<file path="config.mk">
export PLATFORM = ihp-sg13g2
export DESIGN_NAME = barrel_shifter
export DESIGN_NICKNAME = d
export VERILOG_FILES = /design/src/rtl/shifter_pkg.sv /design/src/rtl/barrel_stage.sv /design/src/rtl/barrel_shifter.sv
export SDC_FILE = /design/constraint.sdc
export NUM_CORES = 1
export LEC_CHECK = 0
export BUFFER_PORTS_ARGS = -buffer_cell sg13g2_buf_2
export CAP_MARGIN = 15
export CORE_AREA = 18 18 81 84
export CTS_CLUSTER_DIAMETER = 100
export CTS_CLUSTER_SIZE = 7
export DETAILED_ROUTE_END_ITERATION = 16
export DIE_AREA = 0 0 99 102
export GPL_ROUTABILITY_DRIVEN = 1
export GPL_TIMING_DRIVEN = 1
export PLACE_DENSITY = 0.6
export SYNTH_ARGS = -nofsm -noshare
export SYNTH_HDL_FRONTEND = slang
export SYNTH_SLANG_ARGS = --single-unit
</file>
<file path="constraint.sdc">
create_clock -name clk -period 0.8 [get_ports clk]
set_input_delay 0.04 -clock clk [delete_from_list [all_inputs] [get_ports clk]]
set_output_delay 0.04 -clock clk [all_outputs]
set_load 0.02 [all_outputs]
</file>
<file path="src/rtl/shifter_pkg.sv">
// Shared constants for the barrel shifter datapath: direction encodings
// and the default data width used when the top is instantiated bare.
package shifter_pkg;

  localparam int DEFAULT_WIDTH = 8;

  localparam logic DIR_LEFT  = 1'b1;
  localparam logic DIR_RIGHT = 1'b0;

endpackage : shifter_pkg

</file>
<file path="src/rtl/barrel_stage.sv">
// One stage of the barrel shifter mux network: a logical right shift by a
// fixed power-of-two amount, or a straight pass-through when not enabled.
module barrel_stage #(
  parameter int WIDTH = 8,
  parameter int SHIFT = 1
) (
  input  logic [WIDTH-1:0] d,
  input  logic             en,
  output logic [WIDTH-1:0] q
);

  // Select between the shifted word and the untouched word for this stage
  always_comb begin
    q = d;
    if (en) begin
      q = d >> SHIFT;
    end
  end

endmodule : barrel_stage

</file>
<file path="src/rtl/barrel_shifter.sv">
// Registered logical barrel shifter. The stage chain only ever shifts
// right; a left shift is done by bit-reversing the word on the way in and
// again on the way out. The result lands in one output register, so the
// latency is exactly one clock.
module barrel_shifter
  import shifter_pkg::*;
#(
  parameter int WIDTH = DEFAULT_WIDTH
) (
  input  logic                     clk,
  input  logic                     rst_n,
  input  logic [WIDTH-1:0]         In,
  input  logic                     Lr,
  input  logic [$clog2(WIDTH)-1:0] n,
  input  logic                     in_valid,
  output logic [WIDTH-1:0]         Out,
  output logic                     out_valid
);

  localparam int SHW = $clog2(WIDTH);

  logic [WIDTH-1:0]          reversedIn;
  logic [WIDTH-1:0]          reversedResult;
  logic [WIDTH-1:0]          shifted;
  logic [SHW:0][WIDTH-1:0]   stageData;

  logic [WIDTH-1:0] outQ, outD;
  logic             validQ, validD;

  // Mirror the input word so that a left shift becomes a right shift
  always_comb begin
    reversedIn = '0;
    for (int i = 0; i < WIDTH; i++) begin
      reversedIn[i] = In[WIDTH-1-i];
    end
  end

  assign stageData[0] = (Lr == DIR_LEFT) ? reversedIn : In;

  // Stage k shifts right by 2^k when bit k of the shift amount is set
  for (genvar k = 0; k < SHW; k++) begin : gStage
    barrel_stage #(
      .WIDTH (WIDTH),
      .SHIFT (1 << k)
    ) uStage (
      .d  (stageData[k]),
      .en (n[k]),
      .q  (stageData[k+1])
    );
  end

  // Undo the input mirroring so a left shift ends up pointing toward the MSB
  always_comb begin
    reversedResult = '0;
    for (int i = 0; i < WIDTH; i++) begin
      reversedResult[i] = stageData[SHW][WIDTH-1-i];
    end
  end

  assign shifted = (Lr == DIR_LEFT) ? reversedResult : stageData[SHW];

  // Capture a new result only when the inputs are qualified, otherwise hold
  always_comb begin
    outD   = outQ;
    validD = in_valid;
    if (in_valid) begin
      outD = shifted;
    end
  end

  // Output register; reset clears both the result and its valid flag at once
  always_ff @(posedge clk or negedge rst_n) begin
    if (!rst_n) begin
      outQ   <= '0;
      validQ <= 1'b0;
    end else begin
      outQ   <= outD;
      validQ <= validD;
    end
  end

  assign Out       = outQ;
  assign out_valid = validQ;

endmodule : barrel_shifter

</file>
==> run summary, run 1 <==
POWER
------------------------------------------------------------------------------------
Power density over the cells                                             644 nW/um^2
Largest voltage drop on the vdd net                                          2.87 mV
Tot Pwr                                                                      1.21 mW
Leak pwr                                                                      143 nW

PLACED DESIGN
------------------------------------------------------------------------------------
Number of port buffers                                                            23
Post-detailed-placement half-perimeter wirelength                            2.90 mm
Worst setup slack before clock tree synthesis                               -64.1 ps
Placer's final routability congestion estimate                                 0.510

CRITICAL PATH
------------------------------------------------------------------------------------
Critical path's largest stage delay                                           180 ps
Depth of the critical timing path with buffers and inverters included              6
Kind of critical path                                                      in -> reg
Startpoint type of the worst setup path                                   input port
Required time at the endpoint of the critical path                            840 ps
Worst reg2reg path endpoint                                             Out[4]$_DFFE_PN0P_
Worst flop-to-flop path startpoint                                      Out[4]$_DFFE_PN0P_
Slack of the worst reg-to-reg path                                            280 ps
Depth of the most critical reg-to-reg path                                         2
Worst setup EP type                                                             flop
Critical path data arrival time                                               730 ps
Buffers plus inverters on the worst setup path                                     2
CP cell instances                                                       buf_2, buf_1, mux2_1, a221oi_1, or2_1, a22oi_1
Top delay family on crit path                                           compound AO/OA/AOI/OAI gates
Critical-path top delay cell                                            sg13g2_a221oi_1
CP max FO                                                                          5

ROUTE
------------------------------------------------------------------------------------
Drt pass-1 iters                                                                   4
Total number of vias                                                             852
Detailed router's first-iteration violation count                                 71
Number of vias per cell after detailed routing                                  6.22
Average wire per standard cell                                          25.5 microns
Count of unresolved DRC violations after routing                                   0
Post-Route WL                                                                3.49 mm
Post-route ant nets                                                                0

STA
------------------------------------------------------------------------------------
Headroom to the max-slew limit                                                 92.8%
Hold slack final                                                             82.1 ps
Max frequency                                                               1.44 GHz
Period minus WS final                                                         692 ps
Count of endpoints failing hold in the final timing report                         0
Fin worst setup slack                                                         108 ps
Setup violators final                                                              0
Actual transition at the worst max-transition pin                             181 ps
Clock Skews                                                                     0 ps
Count of final max-slew check failures                                             0
Number of max-fanout violations in the final report                                0
Setup repair after global routing missed its margin                            false
Part of the cycle the worst path needs                                         86.5%

OUTCOME
------------------------------------------------------------------------------------
Run status                                                              finished, final reports clean

DIE
------------------------------------------------------------------------------------
Y dimension of the die                                                   102 microns
Chip Width                                                                99 microns
Total Die Area                                                           10100 sq um
Number of I/O pins                                                                24
Area of the core                                                          4010 sq um
Starting density of the core                                                   38.4%
Placement Rows                                                                    17
Number of well taps                                                                0

CLOCK NETWORK
------------------------------------------------------------------------------------
Worst-path clk slew                                                            60 ps
CTS Buffer Depth                                                                   2
Clock buffers created by TritonCTS                                                 3
Sink Count                                                                         9
CTS tree                                                                       built
CTS Root Cell                                                           sg13g2_buf_2
Number of instances resized during post-cts repair                                 0
Count of hold-fix buffers inserted at cts                                          0
Number of H-tree levels                                                            1
Latest clock arrival within the worst-skew pair                               160 ps
Buffer count from post-CTS setup fixing                                            0

GLOBAL ROUTING
------------------------------------------------------------------------------------
Number of global-route vias before repair                                        906
Wire length of the first global-routing pass                                 5.67 mm
Pin count of the biggest net entering global routing                               9
Total overflow reported by the global router                                       0
GRT Resource Usage Total                                                       5.06%
Initial antenna violation count                                                    0

LAYOUT
------------------------------------------------------------------------------------
Final standard cell utilization of the core                                    46.7%
Number of nets in the final layout                                               153
Ant. Diodes                                                                        0
Share of layout cells above drive strength 1                                   23.4%
P&R area growth vs syn                                                         21.7%

WORST HOLD PATH
------------------------------------------------------------------------------------
Min-Delay Path Depth                                                               2
Worst Hold Endpoint                                                     out_valid$_DFF_PN0_
Startpoint of the most critical hold path                                   in_valid
Type of the worst min-delay path                                           in -> reg

SYNTH
------------------------------------------------------------------------------------
Number of warnings issued by yosys                                                 1
Synthesis-stage register bit count                                                 9
Netlist area before placement                                             1540 sq um
Post-synth net total                                                             111
Sequential element share of the synthesized area                               28.6%
Synth cell types                                                                  22
Gate count of the mapped netlist                                                  96
Mean instance size in the synthesized netlist                             16.0 sq um

FLOW RUN
------------------------------------------------------------------------------------
Maximum Capacitance Violations                                                     0

[how the worst max path moves through the flow]
stage	startpoint	to	slack, ps
after floorplan	n[0]	Out[4]$_DFFE_PN0P_	30
after global placement	n[0]	Out[0]$_DFFE_PN0P_	-50
after detailed placement	n[0]	Out[0]$_DFFE_PN0P_	-60
after CTS	n[0]	Out[0]$_DFFE_PN0P_	110
after global routing	n[0]	Out[1]$_DFFE_PN0P_	60
final	n[0]	Out[1]$_DFFE_PN0P_	110
[state kept, by name, summed over array words and instances, names as in the netlist]
register	flops
Out	8
out_valid	1
[worst reg2reg max path: stages (launching register included)]
cell	delay (ps)
sg13g2_dfrbpq_1	190
sg13g2_a221oi_1	150
sg13g2_o21ai_1	60
[routing by layer]
metal | routed length, microns | part of all wire, % | GRT usage, % | up-vias
Metal1 | - | - | - | 456
Metal2 | 1820 | 52 | 12.9 | 386
Metal3 | 1610 | 46 | 7.84 | 10
Metal4 | 62 | 1.8 | 0 | 0
Metal5 | 0 | 0 | 0 | -
[stage by stage]
stage               instances  area (sq um)  setup TNS, ps
floorplan                  96          1540              0
global placement          133          1840           -305
detailed placement        133          1840           -393
CTS                       137          1870              0
global route              137          1870              0
finish                    137          1870              0
[final cells by class]
| cell class | count | area, sq um |
|---|---|---|
| Clock buffer | 3 | 27.2 |
| Clock inverter | 1 | 5.44 |
| Fill cell | 248 | 2140 |
| Inverter | 4 | 21.8 |
| Multi-Input combinational cell | 77 | 985 |
| Sequential cell | 9 | 441 |
| Timing Repair Buffer | 43 | 394 |
[placed cells by master (no fill, tap or decap), drive strengths merged]
master / count
nor2: 6
and2: 4
nand3: 1
a22oi: 10
inv: 5
a221oi: 6
nor2b: 5
nand2: 5
mux2: 13
o21ai: 8
dfrbpq: 9
xnor2: 1
nand2b: 4
mux4: 4
buf: 46
and3: 4
or2: 4
nor3: 1
nand4: 1
[cell families (layout without fill, tap and decap cells)]
logic type	count (synthesis)	count (layout)	synth area share [%]
compound gates	24	24	17.4
xor+xnor	1	1	0.943
buf+inv	10	51	7.42
flops	9	9	28.6
mux	17	17	25.2
simple gates	35	35	20.4
[Yosys cell counts, drive strengths merged]
cell,number,area (sq um)
mux2,13,236
a22oi,10,108
dfrbpq,9,441
o21ai,8,72.6
a221oi,6,87.1
buf,6,92.5
nor2,6,43.5
nand2,5,36.3
nor2b,5,45.4
and2,4,36.3
and3,4,50.8
inv,4,21.8
mux4,4,152
nand2b,4,36.3
or2,4,36.3
nand3,1,9.07
nand4,1,10.9
nor3,1,9.07
xnor2,1,14.5
[report_power, final]
part	total, mW	switching (mW)	internal [mW]
registers	0.680	0.0159	0.664
logic	0.349	0.175	0.174
clock network	0.177	0.0990	0.0782
total	1.21	0.290	0.916
Note: power is estimated with default switching activity, not from simulation.
==> run 2: changes to the inputs <==
--- a/config.mk
+++ b/config.mk
@@ -14,7 +14,9 @@
 export DIE_AREA = 0 0 99 102
 export GPL_ROUTABILITY_DRIVEN = 1
 export GPL_TIMING_DRIVEN = 1
-export PLACE_DENSITY = 0.6
+export MAX_ROUTING_LAYER = Metal4
+export PLACE_DENSITY = 0.59
 export SYNTH_ARGS = -nofsm -noshare
 export SYNTH_HDL_FRONTEND = slang
+export SYNTH_HIERARCHICAL = 1
 export SYNTH_SLANG_ARGS = --single-unit
==> run summary, run 2 <==
OUTCOME
---------------------------------------------------------------------------
Run status                                                     finished with violations
Violations in the final reports                                setup timing

POWER
---------------------------------------------------------------------------
Tot Pwr                                                             1.25 mW   +3.6%
Power density over the cells                                    750 nW/um^2   +17%
Leak pwr                                                             155 nW   +8.3%
Largest voltage drop on the vdd net                                 1.50 mV   -48%

LAYOUT
---------------------------------------------------------------------------
Final standard cell utilization of the core                           41.5%   -5.2 points
Commonest cells after routing, fill and taps aside             sg13g2_mux2_1, sg13g2_buf_2, sg13g2_mux2_2, sg13g2_dfrbpq_1, sg13g2_nor2b_1
Final std cells w/o fill                                                 93   -32%
Number of nets in the final layout                                      109   -29%
Flip-flop count of the largest register after layout                      8   unchanged
P&R area growth vs syn                                                10.5%
Leading cell type in the layout, fill and taps excluded        sg13g2_mux2_1
Share of layout cells above drive strength 1                          45.2%   +22 points
Ant. Diodes                                                               0   unchanged

ROUTE
---------------------------------------------------------------------------
Detailed router's first-iteration violation count                        32   -55%
Total number of vias                                                    502   -41%
Post-route ant nets                                                       0   unchanged
Average wire per standard cell                                 22.2 microns   -13%
Drt pass-1 iters                                                          3   -1
Post-Route WL                                                       2.06 mm   -41%
Count of unresolved DRC violations after routing                          0   unchanged
Number of vias per cell after detailed routing                         5.40   -13%

CRITICAL PATH
---------------------------------------------------------------------------
CP max FO                                                                 8   +3
Kind of critical path                                             in -> reg
Required time at the endpoint of the critical path                   840 ps   about the same
Worst setup EP type                                                    flop
Critical path data arrival time                                      970 ps   +240 ps
Startpoint type of the worst setup path                          input port

PLACED DESIGN
---------------------------------------------------------------------------
Placed cells                                                             87   -35%
Post-detailed-placement half-perimeter wirelength                   1.78 mm   -39%
Placer's final routability congestion estimate                        0.603   +18%
Worst setup slack before clock tree synthesis                       -338 ps   -274 ps
Number of port buffers                                                   23   unchanged

SYNTH
---------------------------------------------------------------------------
Post-synth net total                                                     78   -30%
Synth cell types                                                          6   -73%
Post-synth top cells                                           sg13g2_mux2_1, sg13g2_mux2_2, sg13g2_dfrbpq_1
Compound-Gate Fraction of Synth Area                                     0%   -17 points
Mux contribution to synthesized area                                  51.0%   +26 points
Top flip-flop cell by instance count after synthesis           sg13g2_dfrbpq_1
Library cell with the highest instance count after synthesis   sg13g2_mux2_1
Leading post-synthesis cells by cell area                      sg13g2_mux2_1, sg13g2_dfrbpq_1, sg13g2_mux2_2
Mean instance size in the synthesized netlist                    23.9 sq um   +49%
Sequential element share of the synthesized area                      29.2%   +0.61 points
Area fraction in and, or, nand and nor cells after synthesis          4.21%   -16 points
Synthesis-stage register bit count                                        9   unchanged
Netlist area before placement                                    1510 sq um   -2.1%
Gate count of the mapped netlist                                         63   -34%
Synthesized-area fraction occupied by xor and xnor cells                 0%   -0.94 points
Area share of the largest cell type after synthesis                   32.5%   +3.9 points
Number of warnings issued by yosys                                        6   +5
Largest area contributor in the netlist                        sg13g2_mux2_1
Dominant combinational cell family by area after synthesis     multiplexers

STA
---------------------------------------------------------------------------
Setup violators final                                                     8   +8
Clock Skews                                                            0 ps   unchanged
Headroom to the max-slew limit                                        93.8%   +1.1 points
Count of endpoints failing hold in the final timing report                0   unchanged
Total Neg Setup Slack                                               -905 ps   -905 ps
Part of the cycle the worst path needs                                 116%   +29 points
Count of final max-slew check failures                                    0   unchanged
Number of max-fanout violations in the final report                       0   unchanged
Period minus WS final                                                926 ps   +234 ps
Max frequency                                                      1.08 GHz   -25%
Setup repair after global routing missed its margin                    true
Fin worst setup slack                                               -126 ps   -234 ps
Actual transition at the worst max-transition pin                    154 ps   -26.9 ps

DIE
---------------------------------------------------------------------------
Area of the core                                                 4010 sq um   unchanged
Y dimension of the die                                          102 microns   unchanged
Starting density of the core                                          37.6%   -0.81 points
Number of I/O pins                                                       24   unchanged
Chip Width                                                       99 microns   unchanged
Total Die Area                                                  10100 sq um   unchanged
Placement Rows                                                           17   unchanged
Number of well taps                                                       0   unchanged

GLOBAL ROUTING
---------------------------------------------------------------------------
Initial antenna violation count                                           0   unchanged
GRT Resource Usage Total                                              3.87%   -1.2 points
Wire length of the first global-routing pass                        3.15 mm   -44%
Total overflow reported by the global router                              0   unchanged
Pin count of the biggest net entering global routing                      9   unchanged
Number of global-route vias before repair                               535   -41%

CLOCK NETWORK
---------------------------------------------------------------------------
CTS tree                                                              built
Latest clock arrival within the worst-skew pair                      150 ps   about the same
Clock buffers created by TritonCTS                                        3   unchanged
Number of H-tree levels                                                   1   unchanged
Sink Count                                                                9   unchanged
Worst-path clk slew                                                   50 ps   about the same
CTS Buffer Depth                                                          2   unchanged
CTS Root Cell                                                  sg13g2_buf_2

WORST HOLD PATH
---------------------------------------------------------------------------
Type of the worst min-delay path                                in -> async

FLOW RUN
---------------------------------------------------------------------------
Maximum Capacitance Violations                                            0   unchanged

[run 2: area by class of cell]
cell class	instances	area, sq um
Fill cell	262	2340
Multi-Input combinational cell	48	833
Sequential cell	9	441
Timing Repair Buffer	32	359
Clock buffer	3	27.2
Clock inverter	1	5.44
[run 2: cell families (layout without fill, tap and decap cells)]
| kind of cell | count (synthesis) | after routing |
|---|---|---|
| simple gates | 7 | 7 |
| flops | 9 | 9 |
| mux | 41 | 41 |
| buf+inv | 6 | 36 |
[run 2: critical path, stage by stage]
cell and delay [ps]:
sg13g2_buf_16 50, sg13g2_buf_16 60, sg13g2_mux2_2 180, sg13g2_mux2_1 130, sg13g2_mux2_1 130, sg13g2_mux2_1 130
sg13g2_mux2_2 130, sg13g2_mux2_1 110
[run 2: final timing paths]
check	start	to	slack [ps]	depth (start not counted)
worst max-delay path	Lr	Out[7]$_DFFE_PN0P_	-130	8
worst min-delay path	rst_n	Out[6]$_DFFE_PN0P_	90	1
worst max register to register	Out[0]$_DFFE_PN0P_	Out[0]$_DFFE_PN0P_	400	1
worst min register to register	Out[4]$_DFFE_PN0P_	Out[4]$_DFFE_PN0P_	320	1
max in group asynchronous	rst_n	Out[4]$_DFFE_PN0P_	520	2
min in group clk	n[2]	Out[3]$_DFFE_PN0P_	320	4
[run 2: layer usage]
layer | up-vias | track usage [%] | wire length [microns]
Metal1 | 292 | - | -
Metal2 | 210 | 6.96 | 1150
Metal3 | 0 | 4.50 | 914
Metal4 | 0 | 0 | 0
Metal5 | - | - | 0
[run 2: report_power, final]
group | total, mW | internal [mW] | switching [mW]
logic | 0.376 | 0.235 | 0.142
registers | 0.704 | 0.686 | 0.0184
clock network | 0.169 | 0.0780 | 0.0904
[run 2: timing repair]
item | in CTS | in global routing
endpoints found under the setup margin | 8 | 8
endpoints found under the hold margin | 1 | 0
resized for setup | 3 | 0
setup buffers | 1 | 0
hold buffers | 1 | 0
cloned | 0 | 0
[run 2: stage by stage]
| step | area, sq um | hold slack [ps] |
|---|---|---|
| floorplan | 1510 | 72.2 |
| global placement | 1550 | 138 |
| detailed placement | 1550 | 140 |
| CTS | 1670 | 87.5 |
| global route | 1670 | 71.5 |
| finish | 1670 | 85.7 |
==> run 3: changes to the inputs <==
--- a/config.mk
+++ b/config.mk
@@ -8,6 +8,7 @@
 export BUFFER_PORTS_ARGS = -buffer_cell sg13g2_buf_2
 export CAP_MARGIN = 15
 export CORE_AREA = 18 18 81 84
+export CTS_BUF_LIST = sg13g2_buf_4
 export CTS_CLUSTER_DIAMETER = 100
 export CTS_CLUSTER_SIZE = 7
 export DETAILED_ROUTE_END_ITERATION = 16
==> run summary, run 3 (synthesized netlist as in run 2, its figures left out) <==
GLOBAL ROUTING
-------------------------------------------------------------------------
GRT Resource Usage Total                                            3.84%   -0.029 points
Pin count of the biggest net entering global routing                    9   unchanged
Wire length of the first global-routing pass                      3.15 mm   +0.22%
Total overflow reported by the global router                            0   unchanged
Initial antenna violation count                                         0   unchanged
Number of global-route vias before repair                             536   +0.19%

OUTCOME
-------------------------------------------------------------------------
Violations in the final reports                              setup timing
Run status                                                   finished with violations

LAYOUT
-------------------------------------------------------------------------
FILL cells                                                            262   unchanged
Leading cell type in the layout, fill and taps excluded      sg13g2_mux2_1
Ant. Diodes                                                             0   unchanged
Number of nets in the final layout                                    109   unchanged
Flip-flop count of the largest register after layout                    8   unchanged
P&R area growth vs syn                                              11.6%
Commonest cells after routing, fill and taps aside           sg13g2_mux2_1, sg13g2_buf_2, sg13g2_mux2_2, sg13g2_dfrbpq_1, sg13g2_nor2b_1
Share of layout cells above drive strength 1                        45.2%   unchanged
Final standard cell utilization of the core                         41.9%   +0.41 points

ROUTE
-------------------------------------------------------------------------
Count of unresolved DRC violations after routing                        0   unchanged
Post-route ant nets                                                     0   unchanged
Drt pass-1 iters                                                        2   -1
Post-Route WL                                                     2.05 mm   -0.68%
Metal4 routed wirelength                                        0 microns   unchanged
Detailed router's first-iteration violation count                      20   -38%
Average wire per standard cell                               22.0 microns   -0.68%
Total number of vias                                                  507   +1.0%
Routed length on Metal3                                       913 microns   -0.11%
Number of vias per cell after detailed routing                       5.45   +1.0%
Post-route Metal2 wirelength                                      1.13 mm   -1.1%

STA
-------------------------------------------------------------------------
Part of the cycle the worst path needs                               115%   -0.91 points
Count of final max-slew check failures                                  0   unchanged
Max frequency                                                    1.09 GHz   +0.79%
Clock Skews                                                          0 ps   unchanged
Fin worst setup slack                                             -119 ps   +7.25 ps
Actual transition at the worst max-transition pin                  154 ps   unchanged
Total Neg Setup Slack                                             -854 ps   +51.1 ps
Setup violators final                                                   8   unchanged
Hold slack final                                                  77.8 ps   -7.90 ps
Headroom to the max-slew limit                                      93.8%   unchanged
Count of endpoints failing hold in the final timing report              0   unchanged
Number of max-fanout violations in the final report                     0   unchanged
Period minus WS final                                              919 ps   -7.25 ps
Setup repair after global routing missed its margin                  true

DIE
-------------------------------------------------------------------------
Area of the core                                               4010 sq um   unchanged
Total Die Area                                                10100 sq um   unchanged
Y dimension of the die                                        102 microns   unchanged
Number of I/O pins                                                     24   unchanged
Placement Rows                                                         17   unchanged
Chip Width                                                     99 microns   unchanged
Starting density of the core                                        37.6%   unchanged
Number of well taps                                                     0   unchanged

PLACED DESIGN
-------------------------------------------------------------------------
Number of port buffers                                                 23   unchanged
Worst setup slack before clock tree synthesis                     -338 ps   unchanged
Placer's final routability congestion estimate                      0.603   unchanged
Post-detailed-placement half-perimeter wirelength                 1.78 mm   unchanged

CLOCK NETWORK
-------------------------------------------------------------------------
Worst-path clk slew                                                 40 ps   about the same
Sink Count                                                              9   unchanged
Latest clock arrival within the worst-skew pair                    160 ps   about the same
Number of H-tree levels                                                 1   unchanged
CTS Buffer Depth                                                        2   unchanged
CTS tree                                                            built
CTS Root Cell                                                sg13g2_buf_4
Clock buffers created by TritonCTS                                      3   unchanged

POWER
-------------------------------------------------------------------------
Tot Pwr                                                           1.32 mW   +5.4%
Power density over the cells                                  783 nW/um^2   +4.4%
Largest voltage drop on the vdd net                               1.53 mV   +2.0%
Leak pwr                                                           154 nW   -0.46%

CRITICAL PATH
-------------------------------------------------------------------------
Required time at the endpoint of the critical path                 850 ps   about the same
Worst flop-to-flop path startpoint                           Out[0]$_DFFE_PN0P_
Depth of the most critical reg-to-reg path                              1   unchanged
Worst setup EP type                                                  flop
Kind of critical path                                           in -> reg
Slack of the worst reg-to-reg path                                 400 ps   about the same
Startpoint type of the worst setup path                        input port
Worst reg2reg path endpoint                                  Out[0]$_DFFE_PN0P_
CP max FO                                                               8   unchanged
Critical path data arrival time                                    970 ps   about the same

FLOW RUN
-------------------------------------------------------------------------
Maximum Capacitance Violations                                          0   unchanged

WORST HOLD PATH
-------------------------------------------------------------------------
Type of the worst min-delay path                              in -> async

run 3: how the worst max path moves through the flow:
stage	cells past startpoint	endpoint	from
final	8	Out[7]$_DFFE_PN0P_	Lr
after CTS	8	Out[7]$_DFFE_PN0P_	Lr
after global routing	8	Out[0]$_DFFE_PN0P_	Lr
after floorplan	8	Out[0]$_DFFE_PN0P_	Lr
after detailed placement	8	Out[7]$_DFFE_PN0P_	Lr
after global placement	8	Out[7]$_DFFE_PN0P_	Lr
run 3: worst max-delay path, stage by stage:
cell           delay, ps
sg13g2_buf_16         50
sg13g2_buf_16         60
sg13g2_mux2_2        180
sg13g2_mux2_1        130
sg13g2_mux2_1        130
sg13g2_mux2_1        130
sg13g2_mux2_2        130
sg13g2_mux2_1        110
run 3: timing repair:
action | 4_1_cts | 5_1_grt
hold buffers | 1 | 0
setup buffers | 1 | 0
resized for setup | 3 | 0
hold endpoints to repair | 1 | 0
endpoints found under the setup margin | 8 | 8
run 3: routing by layer:
| layer | part of all wire (%) | up-vias | track usage [%] |
|---|---|---|---|
| Metal4 | 0 | 0 | 0 |
| Metal1 | - | 293 | - |
| Metal2 | 55 | 214 | 7.01 |
| Metal5 | 0 | - | - |
| Metal3 | 45 | 0 | 4.38 |
run 3: through the flow:
stage	std cells	instance area, sq um
floorplan	63	1510
global placement	87	1550
detailed placement	87	1550
CTS	93	1680
global route	93	1680
finish	93	1680
run 3: cell type report:
cell class                 count  area (sq um)  area share [%]
multi-input combinational     48           833            49.5
sequential                     9           441            26.2
timing repair buffer          32           359            21.4
clock buffer                   3          43.5            2.59
clock inverter                 1          5.44           0.324
run 3: power by group:
group	internal [mW]	switching, mW
Combinational	0.235	0.141
Clock	0.141	0.0933
Sequential	0.689	0.0184
Total	1.06	0.253
